This design was run with a modified .lib file in place of the original IHP SG13G2 PDK's. Gate delays, capacitances and power were changed (see the excerpt below), so these are not the results of the original IHP SG13G2. The PDK's .lef, .gds and wire RC files are unchanged.

## config.mk

```make
export PLATFORM = ihp-sg13g2
export DESIGN_NAME = gyro_spi_responder
export DESIGN_NICKNAME = d
export VERILOG_FILES = /design/src/rtl/gyro_pkg.sv /design/src/rtl/spi_pin_sync.sv /design/src/rtl/gyro_spi_responder.sv
export SDC_FILE = /design/constraint.sdc
export NUM_CORES = 1
export LEC_CHECK = 0
export BUFFER_PORTS_ARGS = -buffer_cell sg13g2_buf_4
export CAP_MARGIN = 30
export CELL_PAD_IN_SITES_DETAIL_PLACEMENT = 0
export CELL_PAD_IN_SITES_GLOBAL_PLACEMENT = 1
export CORE_MARGIN = 22
export CORE_UTILIZATION = 35
export DETAILED_ROUTE_END_ITERATION = 8
export GPL_TIMING_DRIVEN = 0
export HOLD_SLACK_MARGIN = 0.02
export LIB_FILES = /design/modified/sg13g2_stdcell_typ_1p20V_25C.lib
export MAX_ROUTING_LAYER = Metal4
export PLACE_DENSITY_LB_ADDON = 0.1
export SLEW_MARGIN = 20
export SYNTH_ARGS = -nofsm -noshare
export SYNTH_HDL_FRONTEND = slang
export SYNTH_HIERARCHICAL = 1
export SYNTH_SLANG_ARGS = --single-unit
export TNS_END_PERCENT = 30
```

## constraint.sdc

```tcl
create_clock -name CLK -period 1.3 [get_ports CLK]
set_clock_uncertainty 0.2 [all_clocks]
set_input_delay 0.065 -clock CLK [delete_from_list [all_inputs] [get_ports CLK]]
set_output_delay 0.065 -clock CLK [all_outputs]
set_load 0.01 [all_outputs]
```

## src/rtl/gyro_pkg.sv

```systemverilog
// Register map, command-byte fields and FSM states of the L3G4200D-style gyro SPI interface,
// shared by the emulated responder and the gyro master FSM.
package gyro_pkg;

    localparam logic [5:0] ADDR_WHO_AM_I = 6'h0F;
    localparam logic [5:0] ADDR_CTRL1    = 6'h20;
    localparam logic [5:0] ADDR_OUT_X_L  = 6'h28;
    localparam logic [5:0] ADDR_OUT_X_H  = 6'h29;
    localparam logic [5:0] ADDR_OUT_Y_L  = 6'h2A;
    localparam logic [5:0] ADDR_OUT_Y_H  = 6'h2B;
    localparam logic [5:0] ADDR_OUT_Z_L  = 6'h2C;
    localparam logic [5:0] ADDR_OUT_Z_H  = 6'h2D;

    localparam int RW_BIT = 7;
    localparam int MS_BIT = 6;

    typedef enum logic [1:0] {IDLE, ADDR, DATA} spi_state_t;

    // snap packs {dz, dy, dx}; unmapped addresses read as zero
    function automatic logic [7:0] reg_read(input logic [5:0]  addr,
                                            input logic [47:0] snap,
                                            input logic [7:0]  ctrl1,
                                            input logic [7:0]  who_am_i);
        logic [7:0] v;
        case (addr)
            ADDR_WHO_AM_I: v = who_am_i;
            ADDR_CTRL1:    v = ctrl1;
            ADDR_OUT_X_L:  v = snap[7:0];
            ADDR_OUT_X_H:  v = snap[15:8];
            ADDR_OUT_Y_L:  v = snap[23:16];
            ADDR_OUT_Y_H:  v = snap[31:24];
            ADDR_OUT_Z_L:  v = snap[39:32];
            ADDR_OUT_Z_H:  v = snap[47:40];
            default:       v = 8'h00;
        endcase
        return v;
    endfunction

endpackage

```

## src/rtl/spi_pin_sync.sv

```systemverilog
// Multi-stage synchronizer with registered rise/fall flags for one asynchronous pin; idles high.
// Flags pulse one CLK, STAGES+1 CLK after the pin edge; o_lvl is aligned with the flags.
module spi_pin_sync #(
    parameter int STAGES = 2
) (
    input  logic CLK,
    input  logic RST,
    input  logic i_pin,
    output logic o_lvl,
    output logic o_rise,
    output logic o_fall
);

    logic [STAGES-1:0] r_sync;
    logic              r_prev;
    logic              r_rise;
    logic              r_fall;
    logic              w_s;

    assign w_s = r_sync[STAGES-1];

    always_ff @(posedge CLK) begin
        if (RST) begin
            r_sync <= '1;
            r_prev <= 1'b1;
            r_rise <= 1'b0;
            r_fall <= 1'b0;
        end else begin
            r_sync <= {r_sync[STAGES-2:0], i_pin};
            r_prev <= w_s;
            r_rise <= w_s & ~r_prev;
            r_fall <= ~w_s & r_prev;
        end
    end

    assign o_lvl  = r_prev;
    assign o_rise = r_rise;
    assign o_fall = r_fall;

endmodule

```

## src/rtl/gyro_spi_responder.sv

```systemverilog
// Mode-3 SPI slave emulating the gyro register file; serves a dx/dy/dz snapshot taken at CS fall.
// MISO follows SCLK falls by SYNC_STAGES+2 CLK; no backpressure, SCLK phases must be >= 4 CLK.
module gyro_spi_responder
    import gyro_pkg::*;
#(
    parameter int         SYNC_STAGES  = 2,
    parameter logic [7:0] WHO_AM_I_VAL = 8'hD3,
    parameter logic [7:0] CTRL1_RST    = 8'h07
) (
    input  logic        CLK,
    input  logic        RST,
    input  logic [15:0] dx,
    input  logic [15:0] dy,
    input  logic [15:0] dz,
    input  logic        sclk,
    input  logic        cs_n,
    input  logic        mosi,
    output logic        miso,
    output logic        miso_oe,
    output logic [7:0]  ctrl_reg1,
    output logic        busy
);

    logic w_sclk_lvl, w_sclk_rise, w_sclk_fall;
    logic w_cs_lvl, w_cs_rise, w_cs_fall;
    logic w_mosi, w_mosi_rise, w_mosi_fall;
    logic w_unused;

    spi_pin_sync #(.STAGES(SYNC_STAGES)) u_sync_sclk (
        .CLK(CLK), .RST(RST), .i_pin(sclk),
        .o_lvl(w_sclk_lvl), .o_rise(w_sclk_rise), .o_fall(w_sclk_fall));
    spi_pin_sync #(.STAGES(SYNC_STAGES)) u_sync_cs (
        .CLK(CLK), .RST(RST), .i_pin(cs_n),
        .o_lvl(w_cs_lvl), .o_rise(w_cs_rise), .o_fall(w_cs_fall));
    spi_pin_sync #(.STAGES(SYNC_STAGES)) u_sync_mosi (
        .CLK(CLK), .RST(RST), .i_pin(mosi),
        .o_lvl(w_mosi), .o_rise(w_mosi_rise), .o_fall(w_mosi_fall));

    assign w_unused = &{1'b0, w_sclk_lvl, w_cs_lvl, w_mosi_rise, w_mosi_fall};

    spi_state_t  r_state, w_state_nxt;
    logic [2:0]  r_bit_cnt;
    logic [7:0]  r_rx;
    logic [7:0]  r_tx;
    logic [5:0]  r_addr;
    logic        r_rw;
    logic        r_ms;
    logic [47:0] r_snap;
    logic [7:0]  r_ctrl1;
    logic        r_miso;
    logic        r_oe;

    logic [7:0]  w_rx_byte;
    logic        w_byte_done;
    logic [5:0]  w_addr_nxt;

    assign w_rx_byte   = {r_rx[6:0], w_mosi};
    assign w_byte_done = w_sclk_rise && (r_bit_cnt == 3'd7);
    assign w_addr_nxt  = r_ms ? r_addr + 6'd1 : r_addr;

    always_comb begin
        w_state_nxt = r_state;
        case (r_state)
            IDLE:    if (w_cs_fall) w_state_nxt = ADDR;
            ADDR:    if (w_byte_done) w_state_nxt = DATA;
            default: w_state_nxt = r_state;
        endcase
        // CS release outranks any SCLK edge seen in the same cycle
        if (w_cs_rise) w_state_nxt = IDLE;
    end

    always_ff @(posedge CLK) begin
        if (RST) begin
            r_state   <= IDLE;
            r_bit_cnt <= 3'd0;
            r_rx      <= 8'h00;
            r_tx      <= 8'h00;
            r_addr    <= 6'h00;
            r_rw      <= 1'b0;
            r_ms      <= 1'b0;
            r_snap    <= 48'h0;
            r_ctrl1   <= CTRL1_RST;
            r_miso    <= 1'b1;
            r_oe      <= 1'b0;
        end else begin
            r_state <= w_state_nxt;
            if (w_cs_rise) begin
                r_bit_cnt <= 3'd0;
                r_miso    <= 1'b1;
                r_oe      <= 1'b0;
            end else begin
                case (r_state)
                    IDLE: if (w_cs_fall) begin
                        r_bit_cnt <= 3'd0;
                        r_snap    <= {dz, dy, dx};
                        r_oe      <= 1'b1;
                    end
                    ADDR: if (w_sclk_rise) begin
                        r_rx      <= w_rx_byte;
                        r_bit_cnt <= r_bit_cnt + 3'd1;
                        if (w_byte_done) begin
                            r_rw   <= w_rx_byte[RW_BIT];
                            r_ms   <= w_rx_byte[MS_BIT];
                            r_addr <= w_rx_byte[5:0];
                            if (w_rx_byte[RW_BIT])
                                r_tx <= reg_read(w_rx_byte[5:0], r_snap, r_ctrl1, WHO_AM_I_VAL);
                        end
                    end
                    DATA: begin
                        if (w_sclk_rise) begin
                            r_rx      <= w_rx_byte;
                            r_bit_cnt <= r_bit_cnt + 3'd1;
                            if (w_byte_done) begin
                                if (!r_rw && r_addr == ADDR_CTRL1)
                                    r_ctrl1 <= w_rx_byte;
                                r_addr <= w_addr_nxt;
                                if (r_rw)
                                    r_tx <= reg_read(w_addr_nxt, r_snap, r_ctrl1, WHO_AM_I_VAL);
                            end
                        end else if (w_sclk_fall && r_rw) begin
                            r_miso <= r_tx[7];
                            r_tx   <= {r_tx[6:0], 1'b0};
                        end
                    end
                    default: r_bit_cnt <= 3'd0;
                endcase
            end
        end
    end

    assign miso      = r_miso;
    assign miso_oe   = r_oe;
    assign ctrl_reg1 = r_ctrl1;
    assign busy      = (r_state != IDLE);

endmodule

```

## ihp-sg13g2_excerpts/config.mk

```make
# From ihp-sg13g2/config.mk (excerpt)
# A value set with ?= is a default, which the design's own settings replace.
export DONT_USE_CELLS += \
sg13g2_lgcp_1 \
sg13g2_sighold \
sg13g2_slgcp_1 \
sg13g2_dfrbp_2
export IO_PLACER_V ?= Metal2
export IO_PLACER_H ?= Metal3
export MIN_ROUTING_LAYER    ?= Metal2
export MAX_ROUTING_LAYER    ?= Metal5
```

## ihp-sg13g2_excerpts/tech.lef

```lef
# From ihp-sg13g2/lef/sg13g2_tech.lef (excerpt)
LAYER Metal1
  TYPE ROUTING ;
  DIRECTION HORIZONTAL ;
  PITCH 0.42 ;
  WIDTH 0.16 ;
END Metal1
LAYER Metal2
  TYPE ROUTING ;
  DIRECTION VERTICAL ;
  PITCH 0.48 ;
  WIDTH 0.20 ;
END Metal2
LAYER Metal3
  TYPE ROUTING ;
  DIRECTION HORIZONTAL ;
  PITCH 0.42 ;
  WIDTH 0.20 ;
END Metal3
LAYER Metal4
  TYPE ROUTING ;
  DIRECTION VERTICAL ;
  PITCH 0.48 ;
  WIDTH 0.20 ;
END Metal4
LAYER Metal5
  TYPE ROUTING ;
  DIRECTION HORIZONTAL ;
  PITCH 0.42 ;
  WIDTH 0.20 ;
END Metal5
# From ihp-sg13g2/lef/sg13g2_stdcell.lef (excerpt)
SITE CoreSite
  CLASS CORE ;
  SIZE 0.48 BY 3.78 ;
END CoreSite
```

## ihp-sg13g2_excerpts/setRC.tcl

```tcl
# From ihp-sg13g2/setRC.tcl (excerpt)
# kohm/um and pF/um, for estimates until the routed wires are extracted.
set_layer_rc -layer Metal2 -resistance 2.53519E-03 -capacitance 1.69121E-04
set_layer_rc -layer Metal3 -resistance 1.54329E-03 -capacitance 1.82832E-04
set_layer_rc -layer Metal4 -resistance 6.31424E-04 -capacitance 1.66454E-04
set_layer_rc -layer Metal5 -resistance 6.84051E-04 -capacitance 8.57431E-05
set_wire_rc -signal -resistance 2.07259E-03 -capacitance 1.73072E-04
set_wire_rc -clock -resistance 2.48603E-03 -capacitance 1.44812E-04
```

## ihp-sg13g2_excerpts/modified/cells.lib

```liberty
/* modified .lib (not the original values) */
/* Excerpt of the modified library that the flow read. Cells: for some kinds of gate, the type with
   the most total area after synthesis of the first run. Some cells of the worst setup path after
   synthesis of the first run are included. Some of that path's arcs have their delay table, with
   only the index points near the path's slews and loads. Where several tables fit an arc's edges,
   the slowest sets its delay; tables that set no delay on this path are left out. The other tables
   are samples, cut to their first index points. Other cells, attributes and tables are omitted. */
/* /design/modified/sg13g2_stdcell_typ_1p20V_25C.lib (modified) */
library (sg13g2_stdcell_typ_1p20V_25C) {
  delay_model : table_lookup;
  capacitive_load_unit (1,pf);
  leakage_power_unit : "1pW";
  time_unit : "1ns";
  voltage_unit : "1V";
  nom_voltage : 1.2;
  power_lut_template (POWER_7x7ds1) {
    variable_1 : input_transition_time;
    variable_2 : total_output_net_capacitance;
  }
  lu_table_template (TIMING_DELAY_7x7ds1) {
    variable_1 : input_net_transition;
    variable_2 : total_output_net_capacitance;
  }
  power_lut_template (passive_POWER_7x1ds1) {
    variable_1 : input_transition_time;
  }
  cell (sg13g2_a21o_1) {
    area : 12.7008;
    pin (X) {
      direction : "output";
      function : "((A1*A2)+B1)";
      timing () {
        related_pin : "A2";
        timing_sense : positive_unate;
        timing_type : combinational;
        when : "!B1";
        cell_fall (TIMING_DELAY_7x7ds1) {
          index_1 ("0.0186, 0.0966");
          index_2 ("0.001, 0.0234, 0.039");
          values ( \
            "0.068376, 0.112222, 0.136825", \
            "0.0896267, 0.133921, 0.158481" \
          );
        }
      }
    }
    pin (A1) {
      direction : "input";
      capacitance : 0.00282628;
    }
    pin (A2) {
      direction : "input";
      capacitance : 0.00291963;
    }
    pin (B1) {
      direction : "input";
      capacitance : 0.0027369;
    }
  }
  cell (sg13g2_a21oi_1) {
    area : 9.072;
    cell_leakage_power : 130.504;
    pin (Y) {
      direction : "output";
      function : "!((A1*A2)+B1)";
      internal_power () {
        related_pin : "B1";
        rise_power (POWER_7x7ds1) {
          index_1 ("0.0186, 0.0966, 0.174");
          index_2 ("0.001, 0.0234");
          values ( \
            "0.0025355, 0.00304138", \
            "0.00246829, 0.00276001", \
            "0.0026424, 0.00267346" \
          );
        }
      }
    }
    pin (A1) {
      direction : "input";
      capacitance : 0.00313448;
    }
    pin (A2) {
      direction : "input";
      capacitance : 0.00317147;
    }
    pin (B1) {
      direction : "input";
      capacitance : 0.00299342;
    }
  }
  cell (sg13g2_and3_1) {
    area : 12.7008;
    pin (X) {
      direction : "output";
      function : "(A*B*C)";
      timing () {
        related_pin : "B";
        timing_sense : positive_unate;
        timing_type : combinational;
        cell_rise (TIMING_DELAY_7x7ds1) {
          index_1 ("0.0186, 0.0966, 0.174");
          index_2 ("0.001, 0.0234");
          values ( \
            "0.0743286, 0.130929", \
            "0.0973357, 0.154477", \
            "0.114417, 0.172807" \
          );
        }
      }
    }
    pin (A) {
      direction : "input";
      capacitance : 0.00278929;
    }
    pin (B) {
      direction : "input";
      capacitance : 0.00276585;
    }
    pin (C) {
      direction : "input";
      capacitance : 0.00277473;
    }
  }
  cell (sg13g2_and4_1) {
    area : 14.5152;
    cell_leakage_power : 171.657;
    pin (X) {
      direction : "output";
      function : "(A*B*C*D)";
    }
    pin (A) {
      direction : "input";
      capacitance : 0.00260675;
    }
    pin (B) {
      direction : "input";
      capacitance : 0.00274537;
    }
    pin (C) {
      direction : "input";
      capacitance : 0.00274031;
    }
    pin (D) {
      direction : "input";
      capacitance : 0.00274907;
    }
  }
  cell (sg13g2_buf_1) {
    area : 7.2576;
    cell_leakage_power : 122.452;
    pin (X) {
      direction : "output";
      function : "A";
    }
    pin (A) {
      direction : "input";
      capacitance : 0.00239919;
    }
  }
  cell (sg13g2_buf_4) {
    area : 14.5152;
    pin (X) {
      direction : "output";
      function : "A";
      timing () {
        related_pin : "A";
        timing_sense : positive_unate;
        timing_type : combinational;
        cell_rise (TIMING_DELAY_7x7ds1) {
          index_1 ("0.0186, 0.0966");
          index_2 ("0.001, 0.0936");
          values ( \
            "0.0481866, 0.099601", \
            "0.0765422, 0.128761" \
          );
        }
      }
    }
    pin (A) {
      direction : "input";
      capacitance : 0.00392428;
    }
  }
  cell (sg13g2_dfrbpq_1) {
    area : 48.9888;
    cell_leakage_power : 816.826;
    pin (Q) {
      direction : "output";
      function : "IQ";
      timing () {
        related_pin : "CLK";
        timing_sense : non_unate;
        timing_type : rising_edge;
        cell_rise (TIMING_DELAY_7x7ds1) {
          index_1 ("0.0186, 0.0966, 0.174");
          index_2 ("0.001, 0.0234");
          values ( \
            "0.112545, 0.15952", \
            "0.139596, 0.186985", \
            "0.158077, 0.20538" \
          );
        }
      }
    }
    pin (CLK) {
      direction : "input";
      capacitance : 0.00235423;
      internal_power () {
        rise_power (passive_POWER_7x1ds1) {
          index_1 ("0.0186, 0.0966");
          values ( \
            "0.00938978, 0.00906142" \
          );
        }
      }
    }
    pin (D) {
      direction : "input";
      capacitance : 0.00120668;
    }
    pin (RESET_B) {
      direction : "input";
      capacitance : 0.00432366;
    }
    ff (IQ,IQN) {
      clear : "RESET_B'";
      clocked_on : "CLK";
      next_state : "D";
    }
  }
  cell (sg13g2_inv_1) {
    area : 5.4432;
    cell_leakage_power : 76.2339;
    pin (Y) {
      direction : "output";
      function : "!(A)";
      timing () {
        related_pin : "A";
        timing_sense : negative_unate;
        timing_type : combinational;
        cell_rise (TIMING_DELAY_7x7ds1) {
          index_1 ("0.0186, 0.0966, 0.174");
          index_2 ("0.001, 0.0234");
          values ( \
            "0.0146009, 0.0602768", \
            "0.0282817, 0.0904391", \
            "0.0351161, 0.114331" \
          );
        }
      }
    }
    pin (A) {
      direction : "input";
      capacitance : 0.00272408;
    }
  }
  cell (sg13g2_mux2_1) {
    area : 18.144;
    cell_leakage_power : 359.655;
    pin (X) {
      direction : "output";
      function : "(!S*A0)+(S*A1)";
      timing () {
        related_pin : "A0";
        timing_sense : positive_unate;
        timing_type : combinational;
        cell_rise (TIMING_DELAY_7x7ds1) {
          index_1 ("0.0186, 0.0966");
          index_2 ("0.001, 0.0234, 0.039");
          values ( \
            "0.0715415, 0.135491, 0.175688", \
            "0.103701, 0.167952, 0.208236" \
          );
        }
      }
    }
    pin (A0) {
      direction : "input";
      capacitance : 0.00250249;
    }
    pin (A1) {
      direction : "input";
      capacitance : 0.00259615;
    }
    pin (S) {
      direction : "input";
      capacitance : 0.00454528;
    }
  }
  cell (sg13g2_nand2_1) {
    area : 7.2576;
    cell_leakage_power : 80.4331;
    pin (Y) {
      direction : "output";
      function : "!(A*B)";
      internal_power () {
        related_pin : "B";
        rise_power (POWER_7x7ds1) {
          index_1 ("0.0186, 0.0966, 0.174");
          index_2 ("0.001, 0.0234, 0.039");
          values ( \
            "0.00245523, 0.00264093, 0.00260987", \
            "0.00226322, 0.00246959, 0.00247613", \
            "0.00240965, 0.00239197, 0.00243868" \
          );
        }
      }
    }
    pin (A) {
      direction : "input";
      capacitance : 0.00337654;
    }
    pin (B) {
      direction : "input";
      capacitance : 0.0034844;
    }
  }
  cell (sg13g2_nand3_1) {
    area : 9.072;
    pin (Y) {
      direction : "output";
      function : "!(A*B*C)";
      timing () {
        related_pin : "C";
        timing_sense : negative_unate;
        timing_type : combinational;
        cell_fall (TIMING_DELAY_7x7ds1) {
          index_1 ("0.0966, 0.174");
          index_2 ("0.001, 0.0234");
          values ( \
            "0.0911822, 0.246139", \
            "0.109878, 0.275201" \
          );
        }
      }
    }
    pin (A) {
      direction : "input";
      capacitance : 0.00336933;
    }
    pin (B) {
      direction : "input";
      capacitance : 0.0035211;
    }
    pin (C) {
      direction : "input";
      capacitance : 0.00348563;
    }
  }
  cell (sg13g2_nor2b_1) {
    area : 9.072;
    cell_leakage_power : 157.612;
    pin (Y) {
      direction : "output";
      function : "!(A+!B_N)";
      timing () {
        related_pin : "A";
        timing_sense : negative_unate;
        timing_type : combinational;
        cell_rise (TIMING_DELAY_7x7ds1) {
          index_1 ("0.0186, 0.0966");
          index_2 ("0.001, 0.0234");
          values ( \
            "0.0367349, 0.174812", \
            "0.0605843, 0.211494" \
          );
        }
      }
    }
    pin (A) {
      direction : "input";
      capacitance : 0.00242649;
    }
    pin (B_N) {
      direction : "input";
      capacitance : 0.00188072;
    }
  }
  cell (sg13g2_o21ai_1) {
    area : 9.072;
    cell_leakage_power : 131.706;
    pin (Y) {
      direction : "output";
      function : "!((A1+A2)*B1)";
      timing () {
        related_pin : "A1";
        timing_sense : negative_unate;
        timing_type : combinational;
        cell_rise (TIMING_DELAY_7x7ds1) {
          index_1 ("0.0186, 0.0966");
          index_2 ("0.001, 0.0234, 0.039");
          values ( \
            "0.0574837, 0.192319, 0.284646", \
            "0.0819995, 0.220188, 0.312758" \
          );
        }
      }
    }
    pin (A1) {
      direction : "input";
      capacitance : 0.0030344;
    }
    pin (A2) {
      direction : "input";
      capacitance : 0.00300654;
    }
    pin (B1) {
      direction : "input";
      capacitance : 0.00288867;
    }
  }
  cell (sg13g2_or2_1) {
    area : 9.072;
    cell_leakage_power : 162.002;
    pin (X) {
      direction : "output";
      function : "(A+B)";
      timing () {
        related_pin : "A";
        timing_sense : positive_unate;
        timing_type : combinational;
        cell_rise (TIMING_DELAY_7x7ds1) {
          index_1 ("0.0186, 0.0966");
          index_2 ("0.001, 0.0234");
          values ( \
            "0.0411477, 0.0893089", \
            "0.0682772, 0.11682" \
          );
        }
      }
    }
    pin (A) {
      direction : "input";
      capacitance : 0.00212313;
    }
    pin (B) {
      direction : "input";
      capacitance : 0.00197552;
    }
  }
  cell (sg13g2_tiehi) {
    area : 7.2576;
    cell_leakage_power : 56.3241;
    pin (L_HI) {
      direction : "output";
      function : "1";
    }
  }
  cell (sg13g2_xnor2_1) {
    area : 14.5152;
    cell_leakage_power : 278.517;
    pin (Y) {
      direction : "output";
      function : "!(A^B)";
      timing () {
        related_pin : "B";
        timing_sense : non_unate;
        timing_type : combinational;
        cell_rise (TIMING_DELAY_7x7ds1) {
          index_1 ("0.0186, 0.0966, 0.174");
          index_2 ("0.001, 0.0234");
          values ( \
            "0.0527968, 0.201835", \
            "0.0844918, 0.24217", \
            "0.10437, 0.280557" \
          );
        }
      }
    }
    pin (A) {
      direction : "input";
      capacitance : 0.00489096;
    }
    pin (B) {
      direction : "input";
      capacitance : 0.00442683;
    }
  }
}
```

(results with the modified .lib)
# Use of the excerpt's cells after synthesis of the first run
# synth_cell_usage
cell_type,n,area_um2
dfrbpq_1,101,4947.9
nand2_1,133,965.3
a21oi_1,79,716.7
mux2_1,33,598.8
buf_1,49,355.6
o21ai_1,34,308.4
a21o_1,18,228.6
or2_1,21,190.5
nor2b_1,20,181.4
nand3_1,17,154.2
inv_1,28,152.4
and4_1,9,130.6
and3_1,6,76.2
buf_4,2,29.0
tiehi,4,29.0
xnor2_1,2,29.0
other types (19),159,1731.6
total,715,10825.4

# Worst setup path after synthesis of the first run, arc by arc
# OpenSTA, ideal clock, no wires.
# synth_path_start
kind,flip-flop to flip-flop
launch_clk_at_ns,0.0000
# synth_path_arcs
cell_type,arc,edges,in_slew_ns,fanout,output_load_pF,arc_delay_ns,t_out_ns
dfrbpq_1,CLK to Q,rise to rise,0.0000,1,0.0028,0.1099,0.1099
buf_2,A to X,rise to rise,0.0174,10,0.0319,0.0699,0.1798
and3_1,B to X,rise to rise,0.0511,2,0.0078,0.1011,0.2809
buf_4,A to X,rise to rise,0.0380,10,0.0352,0.0743,0.3552
xnor2_1,B to Y,rise to rise,0.0355,4,0.0145,0.1507,0.5059
nand3_1,C to Y,rise to fall,0.1677,1,0.0029,0.1221,0.6280
a21o_1,A2 to X,fall to fall,0.0666,1,0.0029,0.0852,0.7132
a21o_1,A2 to X,fall to fall,0.0187,1,0.0031,0.0725,0.7857
a221oi_1,B2 to Y,fall to rise,0.0203,1,0.0012,0.0746,0.8603
# synth_capture
arrival_ns,0.8603
required_ns,1.0078
slack_ns,0.1475

(results with the modified .lib)
==> results of run 1 <==
-- layer usage --
metal / track usage / wire length [um] / up-vias
Metal5: - / 0 / -
Metal2: 0.211 / 15300 / 2722
Metal3: 0.135 / 13100 / 223
Metal1: - / - / 3105
Metal4: 0.00446 / 1720 / 0
-- sequential cells by signal, indices dropped and copies added, names as in the netlist, 2 cells and up --
register / flops
u_sync_cs/r_sync: 2
u_sync_mosi/r_sync: 2
ctrl_reg1: 8
r_snap: 48
r_rx: 7
r_tx: 8
r_bit_cnt: 3
r_state: 2
r_addr: 6
u_sync_sclk/r_sync: 2
-- what timing repair did --
action	in CTS	in global routing
pin swaps	28	34
hold buffers	69	0
setup buffers	25	28
gates resized for setup	47	56
setup endpoints to repair	70	52
hold endpoints to repair	66	0
-- tightest hold or removal path: cells and delay by family (launching register included) --
kind	cells	cell delay (ns)
compound gates	1	0.04
flops	1	0.13
buf+inv	1	0.02
-- area by class of cell --
cell class / count / area (sq um)
Buffer: 62 / 646
Clock buffer: 30 / 844
Fill cell: 1783 / 14900
Inverter: 26 / 151
Multi-Input combinational cell: 511 / 5130
Sequential cell: 99 / 4860
Tie cell: 99 / 719
Timing Repair Buffer: 225 / 3040
-- stage by stage --
| stage | cell area (sq um) | setup WS [ns] | total power, W |
|---|---|---|---|
| after floorplan | 11400 | 0.148 | 0.00366 |
| after global placement | 12300 | -0.284 | 0.00378 |
| after detailed placement | 12600 | -0.598 | 0.00380 |
| after CTS | 14900 | -0.0265 | 0.00644 |
| after global routing | 15400 | -0.0557 | 0.00660 |
| final | 15400 | 0.0108 | 0.00638 |
-- worst paths after layout --
kind / end / cells past startpoint / slack, ns / startpoint
min reg2reg: r_tx[7] / 2 / 0.02 / r_tx[7]
max: r_tx[1] / 11 / 0.01 / r_addr[0]
max reg2reg: r_tx[1] / 11 / 0.01 / r_addr[0]
min: r_tx[7] / 2 / 0.02 / r_tx[7]
-- where the power goes --
| group | total (W) | switching, W | internal [W] |
|---|---|---|---|
| clock network | 0.00249 | 0.000952 | 0.00153 |
| logic | 0.000340 | 0.000154 | 0.000186 |
| registers | 0.00355 | 0.0000259 | 0.00352 |
-- placed cells by master, fill, tap and decap left out, drive strengths merged --
| cell | n |
|---|---|
| a21o | 18 |
| nor2b | 20 |
| dfrbpq | 99 |
| xor2 | 1 |
| tiehi | 99 |
| mux2 | 33 |
| nor4 | 3 |
| nand3 | 17 |
| buf | 248 |
| nor3 | 11 |
| nand2b | 15 |
| and4 | 9 |
| or4 | 2 |
| nand3b | 5 |
| o21ai | 34 |
| a21oi | 79 |
| and3 | 6 |
| nand2 | 134 |
| nand4 | 10 |
| inv | 26 |
| nor2 | 26 |
| or2 | 21 |
| dlygate4sd3 | 69 |
| a221oi | 20 |
| and2 | 12 |
| or3 | 2 |
| a22oi | 31 |
| xnor2 | 2 |
==> flow_metrics.tcl, run 1 <==
set metrics [dict create \
    drc 0 \
    clockRootBuffer "buf_8" \
    syn2layout_area_growth_pct 43.9 \
    relSlewSlack 0.896 \
    synth_area_sq_um 10700 \
    track_usage 0.119 \
    final_antenna_net_count 0 \
    gp_congestion 0.673 \
    violations "fanout limit" \
    fp.coreArea_sq_um 30300 \
    critical_path_required_ns 1.20 \
    status "finished with violations" \
    syn-instance-count 709 \
    timing.fmax_ghz 0.776 \
    dr.pass1.iters 5 \
    crit_buf_inv 6 \
    crit_family "buffers and inverters" \
    cts_tree "built" \
    period_share 0.992 \
    die_h_um 219 \
    wl_per_cell_um 28.6 \
    drive_above_1_share 0.176 \
    initial_core_util 0.353 \
    fp.dieArea_sq_um 47900 \
    critPathMaxFanout 8 \
    powerDensity_nw_per_um2 415 \
    hpwl_um 23300 \
    viasPerCell 5.75 \
    utilization 0.508 \
    dp_cells 908 \
    htreeDepth 4 \
    crit_type "flop to flop" \
    io_buffers 63 \
    clkTransAtPathRegs_ns 0.02 \
    diodes 0 \
    drv_fanout 1 \
    p_leak_nw 1050 \
    nets 1094 \
    worstPathCellList "buf_8, buf_16, xor2_1, buf_2, buf_8, buf_1, and2_1, buf_1, a221oi_1, a21o_1, a221oi_1" \
    period_minus_slack_ns 1.29 \
    setup_violations 0 \
    clk_latency_ns 0.20 \
    antenna_found_initial 0 \
    routed_wl_um 30100 \
    drt_iter0_markers 375 \
    ios 64 \
    cpPeakStageDelay_ns 0.14 \
    avgSynthCellArea_sq_um 15.1 \
    die_w_um 219 \
    crit_path_start_kind "flop" \
    numCtsBuffers 17 \
    slew_viol_final 0 \
    n_tap_cell 0 \
    tns_ns 0 \
    holdWs_ns 0.0171 \
    end_kind "flop" \
    grt_pass1_wl_um 45000 \
    ys_warn_count 6 \
    final_cells 1052 \
    cts_sinks 99 \
    grt_max_degree 17 \
    grt_setup_unrepaired "true" \
    peakVddDrop_mv 16.3 \
    grt_overflow 0 \
    cp.arrival_ns 1.19 \
    timing.final.hold_violations 0 \
    num_vias 6050 \
    grt_pass1_vias 6197 \
    crit_slowest_cell "xor2_1" \
    hp-class "flop to flop" \
    cap_violations 0 \
    cts.path.max_buffers 2 \
    rows 46 \
    tightest_slew_ns 0.261 \
]
Note: power is estimated with default switching activity, not from simulation.
==> inputs of run 2 (changes only) <==
- CORE_MARGIN: 22 -> 20
(results with the modified .lib)
==> run 2 against run 1 <==
  * The flow finishes with violations (fanout limit, setup timing)
  * Routed wire length fell by 2.6%
  * Combinational power barely moved
  * Fmax fell by 1.5%
  * Non-clock buffer count rose by 9
==> flow_metrics.tcl, run 2 (synthesis gave the netlist of run 1 again) <==
set metrics [dict create \
    tightest_slew_ns 0.285 \
    peakVddDrop_mv 25.5 \
    cts.path.max_buffers 2 \
    clkTransAtPathRegs_ns 0.02 \
    largest_reg_flops 48 \
    cp.arrival_ns 1.22 \
    die_h_um 215 \
    utilization 0.526 \
    drt_iter0_markers 324 \
    cts_sinks 99 \
    nets 1103 \
    track_usage 0.119 \
    crit_path_start_kind "flop" \
    diodes 0 \
    grt_pass1_vias 6212 \
    ios 64 \
    crit_type "flop to flop" \
    wl_per_cell_um 27.6 \
    clockRootBuffer "buf_8" \
    viasPerCell 5.64 \
    n_tap_cell 0 \
    die_w_um 215 \
    clk_latency_ns 0.20 \
    io_buffers 63 \
    numCtsBuffers 17 \
    critPathMaxFanout 8 \
    grt_max_degree 17 \
    powerDensity_nw_per_um2 407 \
    mostFrequentLayoutCell "nand2_1" \
    worst_slack_ns -0.00845 \
    drv_fanout 1 \
    tns_ns -0.00845 \
    end_kind "flop" \
    drive_above_1_share 0.183 \
    syn2layout_area_growth_pct 45.7 \
    violations "fanout limit, setup timing" \
    setup_violations 1 \
    rows 45 \
    antenna_found_initial 0 \
    grt_pass1_wl_um 43800 \
    timing.fmax_ghz 0.764 \
    hpwl_um 23100 \
    grt_setup_unrepaired "true" \
    mostFrequentLayoutCells "nand2_1 (130), buf_1 (106), tiehi (99)" \
    initial_core_util 0.361 \
    fp.coreArea_sq_um 29600 \
    htreeDepth 4 \
    critical_path_required_ns 1.21 \
    period_share 1.01 \
    top_register "r_snap" \
    period_minus_slack_ns 1.31 \
    hp-class "flop to flop" \
    p_leak_nw 1010 \
    cts_tree "built" \
    cap_violations 0 \
    relSlewSlack 0.886 \
    slew_viol_final 0 \
    grt_overflow 0 \
    fp.dieArea_sq_um 46100 \
    routed_wl_um 29300 \
    status "finished with violations" \
    power_w 0.00634 \
    gp_congestion 0.651 \
    dr.pass1.iters 4 \
    num_vias 5986 \
    final_antenna_net_count 0 \
    timing.final.hold_violations 0 \
    drc 0 \
]
## run 2: cell count changes in the layout (fill, tap and decap cells not counted), sizes merged
cell	previous run	this run
buf	248	254
dlygate4sd3	69	72
## run 2: cell type report
class / instances / area, sq um
Clock buffer: 30 / 844
Inverter: 26 / 147
Timing Repair Buffer: 238 / 3200
Multi-Input combinational cell: 511 / 5150
Tie cell: 99 / 719
Buffer: 58 / 646
Fill cell: 1724 / 14100
Sequential cell: 99 / 4870
## run 2: metal layers
layer	routed length, um	up-vias	global-route usage
Metal1	-	3126	-
Metal2	14600	2696	0.204
Metal3	13500	164	0.144
Metal4	1150	0	0.00261
Metal5	0	-	-
## run 2: final timing paths
check,start,end,slack [ns],cells past startpoint
max reg2reg,r_addr[1],r_tx[2],-0.008,8
max,r_addr[1],r_tx[2],-0.008,8
min,r_tx[7],r_tx[7],0.02,2
min reg2reg,r_tx[7],r_tx[7],0.02,2
## run 2: metrics by stage
stage	hold slack (ns)	cells	cell area (sq um)	setup WS, ns
floorplan	-0.0922	804	11400	0.148
global placement	-0.0166	867	12300	-0.236
detailed placement	-0.0158	908	12600	-0.402
CTS	0.0254	1034	15000	0.0000651
global route	0.0222	1061	15600	-0.0512
finish	0.0227	1061	15600	-0.00845
## run 2: worst max-delay path: stages (launching register included)
cell	delay (ns)
dfrbpq_1	0.12
buf_4	0.08
buf_1	0.08
buf_4	0.09
mux2_2	0.19
a21o_1	0.10
a221oi_1	0.20
a21o_1	0.12
a221oi_1	0.04
## run 2: timing repair
action	CTS	global route
hold endpoints to repair	67	0
pin swaps	22	39
setup buffers	26	36
endpoints found under the setup margin	70	44
gates resized for setup	51	60
hold buffers	72	0
## run 2: power by group
| group | internal (W) | switching [W] |
|---|---|---|
| clock | 0.00153 | 0.000922 |
| combinational | 0.000185 | 0.000152 |
| sequential | 0.00353 | 0.0000248 |
